==> src/rtl/huffman_encoder_packer.sv <==
// Huffman prefix encoder for signed 4-bit symbols, packing code bits MSB-first into chunks.
// Optional statistics counters are enabled with `define HUFF_ENC_STATS_EN.
module huffman_encoder_packer #(
  parameter int MAX_CODE = 9,
  parameter int CHUNK_W  = 4
) (
  input  logic              clk,
  input  logic              reset_n,
  input  logic signed [3:0] sym,
  input  logic              sym_valid,
  output logic              sym_ready,
  input  logic              flush,
  output logic [3:0]        out_bits,
  output logic [2:0]        out_len,
  output logic              out_valid,
  input  logic              out_ready,
  output logic              flush_done
`ifdef HUFF_ENC_STATS_EN
  ,
  output logic [15:0]       sym_count,
  output logic [19:0]       bit_count_total
`endif
);

  localparam int         BUF_W   = MAX_CODE + CHUNK_W - 1;
  localparam logic [3:0] CHUNK_C = 4'(CHUNK_W);
  localparam logic [3:0] ACC_LIM = 4'(BUF_W - MAX_CODE);

  localparam logic [1:0] ST_RUN   = 2'd0;
  localparam logic [1:0] ST_FLUSH = 2'd1;
  localparam logic [1:0] ST_DONE  = 2'd2;

  // Returns {len[3:0], code[8:0]} with the code left-aligned in 9 bits.
  function automatic logic [12:0] encode(input logic signed [3:0] s);
    logic [3:0] mag;
    logic [8:0] code;
    logic [3:0] len;
    mag = s[3] ? 4'(-s) : 4'(s);
    if (s == 4'sd0) begin
      code = 9'd0;
      len  = 4'd1;
    end else if (s == -4'sd8) begin
      code = 9'b111111110;
      len  = 4'd9;
    end else begin
      code = ~(9'h1FF >> mag);
      code = code | (s[3] ? (9'h100 >> (mag + 4'd1)) : 9'h000);
      len  = mag + 4'd2;
    end
    return {len, code};
  endfunction

`ifdef HUFF_ENC_STATS_EN
  function automatic logic [15:0] sat_inc16(input logic [15:0] x);
    return (x == 16'hFFFF) ? x : x + 16'd1;
  endfunction

  function automatic logic [19:0] sat_add20(input logic [19:0] x, input logic [3:0] l);
    logic [20:0] sum;
    sum = {1'b0, x} + 21'(l);
    return sum[20] ? 20'hFFFFF : sum[19:0];
  endfunction
`endif

  logic [BUF_W-1:0]   acc, acc_a, acc_n;
  logic [3:0]         cnt, cnt_a, cnt_n;
  logic [1:0]         state, state_n;
  logic [12:0]        enc;
  logic [3:0]         enc_len;
  logic [BUF_W-1:0]   code_wide;
  logic [CHUNK_W-1:0] chunk;
  logic               can_load, emit_full, emit_part, accept;

  assign enc       = encode(sym);
  assign enc_len   = enc[12:9];
  assign code_wide = BUF_W'(enc[8:0]) << (BUF_W - 9);
  assign chunk     = acc[BUF_W-1 -: CHUNK_W];

  assign sym_ready  = (state == ST_RUN) && (cnt <= ACC_LIM);
  assign accept     = sym_valid && sym_ready;
  assign can_load   = !out_valid || out_ready;
  assign emit_full  = can_load && (cnt >= CHUNK_C);
  assign emit_part  = can_load && (state == ST_FLUSH) && (cnt != 4'd0) && (cnt < CHUNK_C);
  assign flush_done = (state == ST_DONE);

  // Drain first, then append the new code directly below the remaining bits.
  always_comb begin
    acc_a = acc;
    cnt_a = cnt;
    if (emit_full) begin
      acc_a = acc << CHUNK_W;
      cnt_a = cnt - CHUNK_C;
    end else if (emit_part) begin
      acc_a = '0;
      cnt_a = 4'd0;
    end
    acc_n = acc_a;
    cnt_n = cnt_a;
    if (accept) begin
      acc_n = acc_a | (code_wide >> cnt_a);
      cnt_n = cnt_a + enc_len;
    end
  end

  always_comb begin
    state_n = state;
    case (state)
      ST_RUN:   if (flush) state_n = ST_FLUSH;
      ST_FLUSH: if ((cnt == 4'd0) && can_load) state_n = ST_DONE;
      ST_DONE:  state_n = ST_RUN;
      default:  state_n = ST_RUN;
    endcase
  end

  always_ff @(posedge clk or negedge reset_n) begin
    if (!reset_n) begin
      acc       <= '0;
      cnt       <= 4'd0;
      state     <= ST_RUN;
      out_valid <= 1'b0;
      out_bits  <= 4'd0;
      out_len   <= 3'd0;
    end else begin
      acc   <= acc_n;
      cnt   <= cnt_n;
      state <= state_n;
      if (emit_full) begin
        out_bits  <= 4'(chunk);
        out_len   <= 3'(CHUNK_W);
        out_valid <= 1'b1;
      end else if (emit_part) begin
        out_bits  <= 4'(chunk >> (CHUNK_C - cnt));
        out_len   <= cnt[2:0];
        out_valid <= 1'b1;
      end else if (out_ready) begin
        out_valid <= 1'b0;
      end
    end
  end

`ifdef HUFF_ENC_STATS_EN
  always_ff @(posedge clk or negedge reset_n) begin
    if (!reset_n) begin
      sym_count       <= 16'd0;
      bit_count_total <= 20'd0;
    end else if (accept) begin
      sym_count       <= sat_inc16(sym_count);
      bit_count_total <= sat_add20(bit_count_total, enc_len);
    end
  end
`endif

endmodule

==> config.mk <==
export PLATFORM = asap7
export DESIGN_NAME = huffman_encoder_packer
export DESIGN_NICKNAME = d
export VERILOG_FILES = /design/src/rtl/huffman_encoder_packer.sv
export SDC_FILE = /design/constraint.sdc
export NUM_CORES = 1
export LEC_CHECK = 0
export ABC_AREA = 1
export BUFFER_PORTS_ARGS = -buffer_cell BUFx4_ASAP7_75t_R
export CORE_MARGIN = 1
export CORE_UTILIZATION = 35
export CORNER = TC
export CTS_CLUSTER_SIZE = 8
export DETAILED_ROUTE_END_ITERATION = 12
export GPL_TIMING_DRIVEN = 0
export PLACE_DENSITY = 0.63
export REMOVE_ABC_BUFFERS = 1
export SETUP_SLACK_MARGIN = 5.0
export SLEW_MARGIN = 10
export SYNTH_ARGS = -nofsm -noshare
export SYNTH_HDL_FRONTEND = slang
export SYNTH_SLANG_ARGS = --single-unit
==> constraint.sdc <==
# times in ps, capacitances in fF
create_clock -name clk -period 410 [get_ports clk]
set_input_delay 123 -clock clk [delete_from_list [all_inputs] [get_ports clk]]
set_output_delay 123 -clock clk [all_outputs]
set_load 2 [all_outputs]
==> results.cfg, run 1 <==
[outcome]
status = finished, final reports clean

[pwr]
clkPwrFrac_pct = 5.4
p_sw_share_pct = 50.8
power_frac_seq_pct = 26.4
p_sw_uw = 270
power.share.combinational_pct = 68.1
powerDensity_mw_per_mm2 = 14900
p_int_uw = 261
p_leak_uw = 0.0227
ir_drop_uv = 3580

[die]
die_area_um2 = 131
ios = 19
initial_core_util_pct = 36.2
core_region_area_um2 = 86.3
die_w_um = 11.4
die_y_um = 11.4
fp-row-count = 34

[placement]
port_buffers = 18
dpl.hpwl_um = 461
place_congestion = 0.522
dp_cells = 354
placedInstanceArea_um2 = 35.4
pre_cts_ws_ps = -20.3

[clocking]
cts_tree = done
cts_buffers = 3
cts.sink_count = 26
cts.htree.levels = 1
postCtsSetupRepairBufs = 0
ctsHoldBuffers = 0
cts.path.max_buffers = 2
cts-resized-gates = 0
clk-insertion-delay-late_ps = 51
cts-root-buf = BUFx2
clk_pin_slew_ps = 43

[setup_path]
cp-end-kind = flop
timing.rr.start = cnt[0]$_DFF_PN0_
start_kind = flop
crit_type = reg2reg
critical-path-slowest-cell = DFFASRHQNx1
path_max_fanout = 11
worstSetupStartpoint = cnt[0]$_DFF_PN0_
path_delay_family = compound AO/OA/AOI/OAI gates
cp_cell_sequence = NAND2x2 -> OAI21x1 -> OAI21x1 -> AO21x1 -> INVx1 -> FAx1 -> NOR2x1 -> AO21x1
critPathMaxStageDelay_ps = 104
required_ps = 448
critPathBufInv = 1
critPathArrivalTime_ps = 421

[synth]
synth_top_cells_by_count = 37 x INVx1, 32 x NOR2x1, 32 x OAI21x1
yosysTopAreaCell = DFFASRHQNx1
netlist_area_um2 = 31.2
ys_seq_area_share_pct = 31.6
synth_flop_cell = DFFASRHQNx1
avgSynthCellArea_um2 = 0.124
synth_top_area_share_pct = 31.6
syn_inst = 251
yosys_warnings = 1
synthDistinctLibCells = 30
synth.area.top_cells = DFFASRHQNx1 32%, OAI21x1 12%, NOR2x1 9.0%
ys_ff_latch = 26
async_reset_ff_share_pct = 100
yosysMostFrequentCell = INVx1

[layout]
instances_no_fill = 357
drive_gt1_share_pct = 16.3
nNetsFinal = 301
synthToLayoutAreaGrowth_pct = 14.3
stdcell_area_um2 = 35.6
num-fill-cells = 470
fin_util_pct = 41.3
antenna_cells = 0

[route]
dr.pass1.iters = 4
drtIter0Drc = 29
wl_m3_um = 276
wl_m2_um = 243
viasPerCell = 6.14
via_count = 2192
wl_um = 560
wl_per_cell_um = 1.57
wl_m4_um = 30
drcViolationCount = 0
ant_nets = 0

[global_route]
grt_max_degree = 27
grt_usage_pct = 5.39
grt_overflow = 0
grt_first_pass_wirelength_um = 938
grt_pass1_vias = 1976

[sta]
worst_hold_slack_ps = 65.4
period_minus_slack_ps = 383
hold_viol_final = 0
relSlewSlack_pct = 62.5
setup_slack_ps = 27.4
rsz0062_at_grt = false
post-route-period-util_pct = 93.3
fin_skew_ps = 6.05
fmax_ghz = 2.61
tightest_slew_ps = 120
finalMaxSlewViolations = 0
setup_viol = 0

[hold_path]
hold_class = reg2reg
hp-start = out_bits[3]$_DFFE_PN0P_

[job]
drv_cap = 0
## through the flow
| stage | total power, uW | setup TNS (ps) |
|---|---|---|
| after floorplan | 446 | 0 |
| after global placement | 504 | -30.7 |
| after detailed placement | 507 | -33.7 |
| after CTS | 534 | 0 |
| after global routing | 556 | 0 |
| final | 532 | 0 |
## final timing paths
check,to,cells after the start,slack (ps)
max in group asynchronous,acc[11]$_DFF_PN0_,1,312
max,cnt[1]$_DFF_PN0_,8,27
min in group asynchronous,out_bits[2]$_DFFE_PN0P_,1,75
min reg2reg,out_bits[3]$_DFFE_PN0P_,2,65
max reg2reg,cnt[1]$_DFF_PN0_,8,27
min,out_bits[3]$_DFFE_PN0P_,2,65
## power by group through the flow
stage / Clock, uW / Combinational, uW / Sequential (uW)
2_1_floorplan: 0 / 305 / 140
3_5_place_dp: 0 / 363 / 144
5_1_grt: 30.6 / 382 / 143
6_report: 28.8 / 362 / 141
3_3_place_gp: 0 / 361 / 143
4_1_cts: 29.5 / 364 / 141
## cell type report
type,instances,area (um2),area share [%]
clock buffers,3,0.219,0.614
flip-flops and latches,26,9.86,27.7
inverters,39,1.76,4.95
repair buffers,18,1.84,5.16
tie cells,26,1.14,3.19
well taps,68,1.98,5.56
multi-input cells,177,18.8,52.9
## worst min-delay path: cells and delay by family, from the launching register on
kind / cells / cell delay, ps
buffers and inverters: 1 / 10
AO/OA/AOI/OAI: 1 / 19
flip-flops: 1 / 59
## registers in the layout, summed over array words and instances, names as in the netlist
register   cells
out_bits       4
acc           12
out_valid      1
out_len        3
cnt            4
state          2
## per-layer routing
metal,part of all wire (%),vias up,track usage [%]
M7,0,-,0
M6,0,0,0
M5,1.8,0,1.12
M4,5.4,14,1.20
M3,49,74,10.4
M2,43,1222,13.5
M1,-,882,-
## cells by family after synthesis
kind of cell               after synthesis  share of synthesized area, %
xor gates and xnor gates                 4                          2.06
and+or+nand+nor                         88                          26.8
AOI/OAI and AO/OA                       84                          30.9
other                                    1                         0.140
adders and majority gates                1                         0.655
DFF                                     26                          31.6
buffers and inverters                   47                          7.85
## cell usage in the layout (no fill, tap or decap), types with 2 or more instances in the layout
| cell type | n |
|---|---|
| AND2x2 | 6 |
| AND3x1 | 9 |
| AO21x1 | 18 |
| AO221x1 | 2 |
| AO32x1 | 5 |
| AOI21x1 | 14 |
| BUFx2 | 3 |
| BUFx4 | 18 |
| DFFASRHQNx1 | 26 |
| INVx1 | 37 |
| NAND2x1 | 25 |
| NAND2x2 | 2 |
| NAND3x1 | 4 |
| NOR2x1 | 32 |
| NOR2x2 | 3 |
| OA21x2 | 2 |
| OA22x2 | 7 |
| OAI21x1 | 32 |
| OAI22x1 | 2 |
| OR3x1 | 6 |
| TIEHIx1 | 26 |
| XOR2x2 | 3 |
No activity file was read; power rests on OpenSTA's default activity.
==> run 2: changes to the inputs <==
--- a/config.mk
+++ b/config.mk
@@ -13,7 +13,6 @@
 export CTS_CLUSTER_SIZE = 8
 export DETAILED_ROUTE_END_ITERATION = 12
 export GPL_TIMING_DRIVEN = 0
-export PLACE_DENSITY = 0.63
 export REMOVE_ABC_BUFFERS = 1
 export SETUP_SLACK_MARGIN = 5.0
 export SLEW_MARGIN = 10
==> results.cfg, run 2 (synthesis results as in run 1) <==
[sta]
post-route-period-util_pct = 93.5
period_minus_slack_ps = 383
setup_viol = 0
tightest_slew_ps = 123
fmax_ghz = 2.61
hold_viol_final = 0
setup_tns_ps = 0
rsz0062_at_grt = false
worst_hold_slack_ps = 65.7
relSlewSlack_pct = 61.6
finalMaxSlewViolations = 0
fin_skew_ps = 5.22

[clocking]
cts.path.max_buffers = 2
cts.sink_count = 26
cts_buffers = 3
postCtsSetupRepairBufs = 0
cts-resized-gates = 0
clk_pin_slew_ps = 44
clk-insertion-delay-late_ps = 51
cts-root-buf = BUFx2
cts.htree.levels = 1
cts_tree = done
ctsHoldBuffers = 0

[placement]
dpl.hpwl_um = 468
place_congestion = 0.520
port_buffers = 18

[layout]
final_cell_mix = 37 x INVx1, 32 x NOR2x1, 32 x OAI21x1
reg_top3 = acc (12), cnt (4), out_bits (4)
largest_reg_flops = 12
drive_gt1_share_pct = 16.6
layout_commonest_cell = INVx1
num-fill-cells = 481
synthToLayoutAreaGrowth_pct = 14.8
nNetsFinal = 301
antenna_cells = 0
fin_util_pct = 41.5
largest_register = acc

[route]
wl_m3_um = 275
wl_um = 567
wl_per_cell_um = 1.58
ant_nets = 0
viasPerCell = 6.08
drcViolationCount = 0
wl_m2_um = 245
drtIter0Drc = 30
dr.pass1.iters = 4
wl_m4_um = 33
via_count = 2177

[hold_path]
min_path_cells = 2
hold_class = reg2reg
hp-start = out_bits[3]$_DFFE_PN0P_
holdPathEnd = out_bits[3]$_DFFE_PN0P_

[setup_path]
start_kind = flop
timing.rr.start = cnt[0]$_DFF_PN0_
crit_type = reg2out
r2r_slack_ps = 28
reg2regPathDepth = 8
path_max_fanout = 5
cp-end-kind = primary output
r2r-end = cnt[1]$_DFF_PN0_
required_ps = 287
critPathArrivalTime_ps = 260

[pwr]
power_frac_seq_pct = 26.1
ir_drop_uv = 3420
p_sw_uw = 271
powerDensity_mw_per_mm2 = 15100
power_uw = 540
power.share.combinational_pct = 66.8
p_leak_uw = 0.0229
clkPwrFrac_pct = 7.1
p_sw_share_pct = 50.1
p_int_uw = 269

[outcome]
status = finished, final reports clean

[die]
die_y_um = 11.4
die_area_um2 = 131
initial_core_util_pct = 36.2
ios = 19
core_region_area_um2 = 86.3
die_w_um = 11.4
fp-row-count = 34

[global_route]
grt_max_degree = 27
grt_overflow = 0
grt_first_pass_wirelength_um = 959
grt_pass1_vias = 2052
grt_usage_pct = 5.47

[job]
drv_cap = 0
run 2: cell count changes in the layout (fill, tap and decap cells not counted), sizes merged:
cell	before	now
BUF	21	22
run 2: final cells by class:
| cell class | instances | area [um2] | share of cell area, % |
|---|---|---|---|
| repair buffers | 18 | 1.84 | 5.13 |
| multi-input cells | 177 | 18.8 | 52.6 |
| well taps | 68 | 1.98 | 5.54 |
| tie cells | 26 | 1.14 | 3.18 |
| clock buffers | 4 | 0.394 | 1.10 |
| inverters | 39 | 1.76 | 4.93 |
| flip-flops and latches | 26 | 9.86 | 27.5 |
run 2: worst max-delay path by stage:
stage                startpoint          endpoint  cells past startpoint
4_1_cts        cnt[2]$_DFF_PN0_         sym_ready                      4
3_5_place_dp          out_ready  cnt[1]$_DFF_PN0_                     10
3_3_place_gp          out_ready  cnt[1]$_DFF_PN0_                     10
5_1_grt        cnt[0]$_DFF_PN0_  cnt[1]$_DFF_PN0_                      8
2_1_floorplan         out_ready  cnt[1]$_DFF_PN0_                      9
6_report       cnt[2]$_DFF_PN0_         sym_ready                      4
run 2: worst max-delay path, cell delays in order (launching register included):
cell,delay [ps]
DFFASRHQNx1,96
NAND2x2,36
INVx1,25
AND2x2,26
BUFx4,26
run 2: per-layer routing:
metal	vias to the layer above	GRT usage [%]	share of wire, %
M7	-	0	0
M6	0	0	0
M5	0	1.37	2.1
M4	11	0.872	5.8
M3	77	10.7	49
M2	1206	13.7	43
M1	883	-	-
run 2: per-stage QoR:
stage / setup WS [ps] / instances / area (um2)
floorplan: 30.2 / 268 / 31.6
global placement: -19.0 / 354 / 35.4
detailed placement: -19.6 / 354 / 35.4
CTS: 26.6 / 358 / 35.8
global route: 11.7 / 358 / 35.8
finish: 26.7 / 358 / 35.8
run 2: power by group through the flow:
| stage | combinational (uW) | clock, uW | sequential [uW] |
|---|---|---|---|
| floorplan | 305 | 0 | 140 |
| global placement | 362 | 0 | 143 |
| detailed placement | 363 | 0 | 144 |
| CTS | 363 | 38.9 | 141 |
| global route | 382 | 40.6 | 144 |
| finish | 361 | 38.3 | 141 |
==> run 3: changes to the inputs <==
--- a/config.mk
+++ b/config.mk
@@ -7,15 +7,17 @@
 export LEC_CHECK = 0
 export ABC_AREA = 1
 export BUFFER_PORTS_ARGS = -buffer_cell BUFx4_ASAP7_75t_R
+export CELL_PAD_IN_SITES_DETAIL_PLACEMENT = 0
+export CELL_PAD_IN_SITES_GLOBAL_PLACEMENT = 1
 export CORE_MARGIN = 1
 export CORE_UTILIZATION = 35
 export CORNER = TC
 export CTS_CLUSTER_SIZE = 8
 export DETAILED_ROUTE_END_ITERATION = 12
 export GPL_TIMING_DRIVEN = 0
+export PLACE_DENSITY_LB_ADDON = 0.1
 export REMOVE_ABC_BUFFERS = 1
 export SETUP_SLACK_MARGIN = 5.0
-export SLEW_MARGIN = 10
 export SYNTH_ARGS = -nofsm -noshare
 export SYNTH_HDL_FRONTEND = slang
 export SYNTH_SLANG_ARGS = --single-unit
==> results.cfg, run 3 (synthesis results as in run 1) <==
[die]
die_y_um = 11.4
fp-row-count = 34
die_area_um2 = 131
die_w_um = 11.4
ios = 19
core_region_area_um2 = 86.3
initial_core_util_pct = 36.2

[sta]
finalMaxSlewViolations = 0
hold_viol_final = 0
setup_tns_ps = 0
fin_skew_ps = 5.03
setup_viol = 0
fmax_ghz = 2.61
post-route-period-util_pct = 93.6
rsz0062_at_grt = false
period_minus_slack_ps = 384
relSlewSlack_pct = 61.6
tightest_slew_ps = 123

[clocking]
cts.path.max_buffers = 2
cts.htree.levels = 1
cts_buffers = 3
cts.sink_count = 26
cts_tree = done
clk-insertion-delay-late_ps = 51
cts-resized-gates = 0
clk_pin_slew_ps = 43
cts-root-buf = BUFx2
postCtsSetupRepairBufs = 0
ctsHoldBuffers = 0

[layout]
largest_register = acc
fin_util_pct = 41.5
multi_input_area_um2 = 18.8
largest_reg_flops = 12
antenna_cells = 0
stdcell_area_um2 = 35.8
final_cell_mix = 37 x INVx1, 32 x NOR2x1, 32 x OAI21x1
drive_gt1_share_pct = 16.6
num-fill-cells = 490
nNetsFinal = 301
reg_top3 = acc (12), cnt (4), out_bits (4)
final-seq-area_um2 = 9.86
layout_commonest_cell = INVx1
synthToLayoutAreaGrowth_pct = 14.8

[pwr]
ir_drop_uv = 3710
p_leak_uw = 0.0229
powerDensity_mw_per_mm2 = 15100

[setup_path]
required_ps = 449
start_kind = flop
crit_type = reg2reg
cp-end-kind = flop
critPathArrivalTime_ps = 423
path_max_fanout = 11

[route]
ant_nets = 0
drtIter0Drc = 79
dr.pass1.iters = 3
via_count = 2140
viasPerCell = 5.98
wl_per_cell_um = 1.67
wl_um = 599
drcViolationCount = 0

[global_route]
grt_util_m3_pct = 12.0
use_m2_pct = 14.1
gr-max-usage-layer = M2
grt_util_m4_pct = 0.872
grt_pass1_vias = 2018
grt_max_degree = 27
grt_overflow = 0
grt_usage_pct = 5.87
grt_first_pass_wirelength_um = 1020

[placement]
port_buffers = 18
placedInstanceArea_um2 = 35.4
place_congestion = 0.534
dpl.hpwl_um = 499

[hold_path]
hold_class = reg2reg

[outcome]
status = finished, final reports clean

[job]
drv_cap = 0
run 3: cell counts in the layout (fill, tap and decap cells not counted):
No cell type changed its count.
run 3: final timing paths:
path | startpoint | to | slack [ps] | depth (start not counted)
setup / recovery | cnt[0]$_DFF_PN0_ | cnt[1]$_DFF_PN0_ | 26 | 8
hold / removal | out_bits[3]$_DFFE_PN0P_ | out_bits[3]$_DFFE_PN0P_ | 65 | 2
setup reg to reg | cnt[0]$_DFF_PN0_ | cnt[1]$_DFF_PN0_ | 26 | 8
hold reg to reg | out_bits[3]$_DFFE_PN0P_ | out_bits[3]$_DFFE_PN0P_ | 65 | 2
max in group asynchronous | reset_n | out_len[0]$_DFFE_PN0P_ | 311 | 1
min in group asynchronous | reset_n | acc[7]$_DFF_PN0_ | 71 | 1
run 3: area by class of cell:
type	count	share of cell area [%]
clock buffers	4	1.10
well taps	68	5.54
repair buffers	18	5.13
multi-input cells	177	52.6
inverters	39	4.93
flip-flops and latches	26	27.5
tie cells	26	3.18
run 3: layer usage:
metal	share of wire, %	wire length (um)	vias up
M7	0	0	-
M6	0	0	0
M5	2.2	13	0
M4	4.2	25	12
M3	50	299	64
M2	43	260	1180
M1	-	-	884
run 3: metrics by stage:
step | cells | worst slack, ps | hold slack (ps) | power, uW
floorplan | 268 | 30.2 | 67.1 | 446
global placement | 354 | -21.9 | 68.1 | 510
detailed placement | 354 | -21.6 | 67.6 | 510
CTS | 358 | 25.0 | 65.2 | 547
global route | 358 | 6.20 | 69.9 | 570
finish | 358 | 26.2 | 64.5 | 541
run 3: worst max-delay path, cell delays in order, from the launching register on:
cell,delay [ps]
DFFASRHQNx1,105
NAND2x2,37
OAI21x1,26
OAI21x1,62
AO21x1,37
INVx1,16
FAx1,50
NOR2x1,16
AO21x1,19
run 3: power by group:
part	switching, uW	total (uW)	internal (uW)	leakage [uW]
Clock	22.5	38.3	15.8	0.000443
Sequential	29.1	141	112	0.00417
Combinational	220	362	142	0.0183
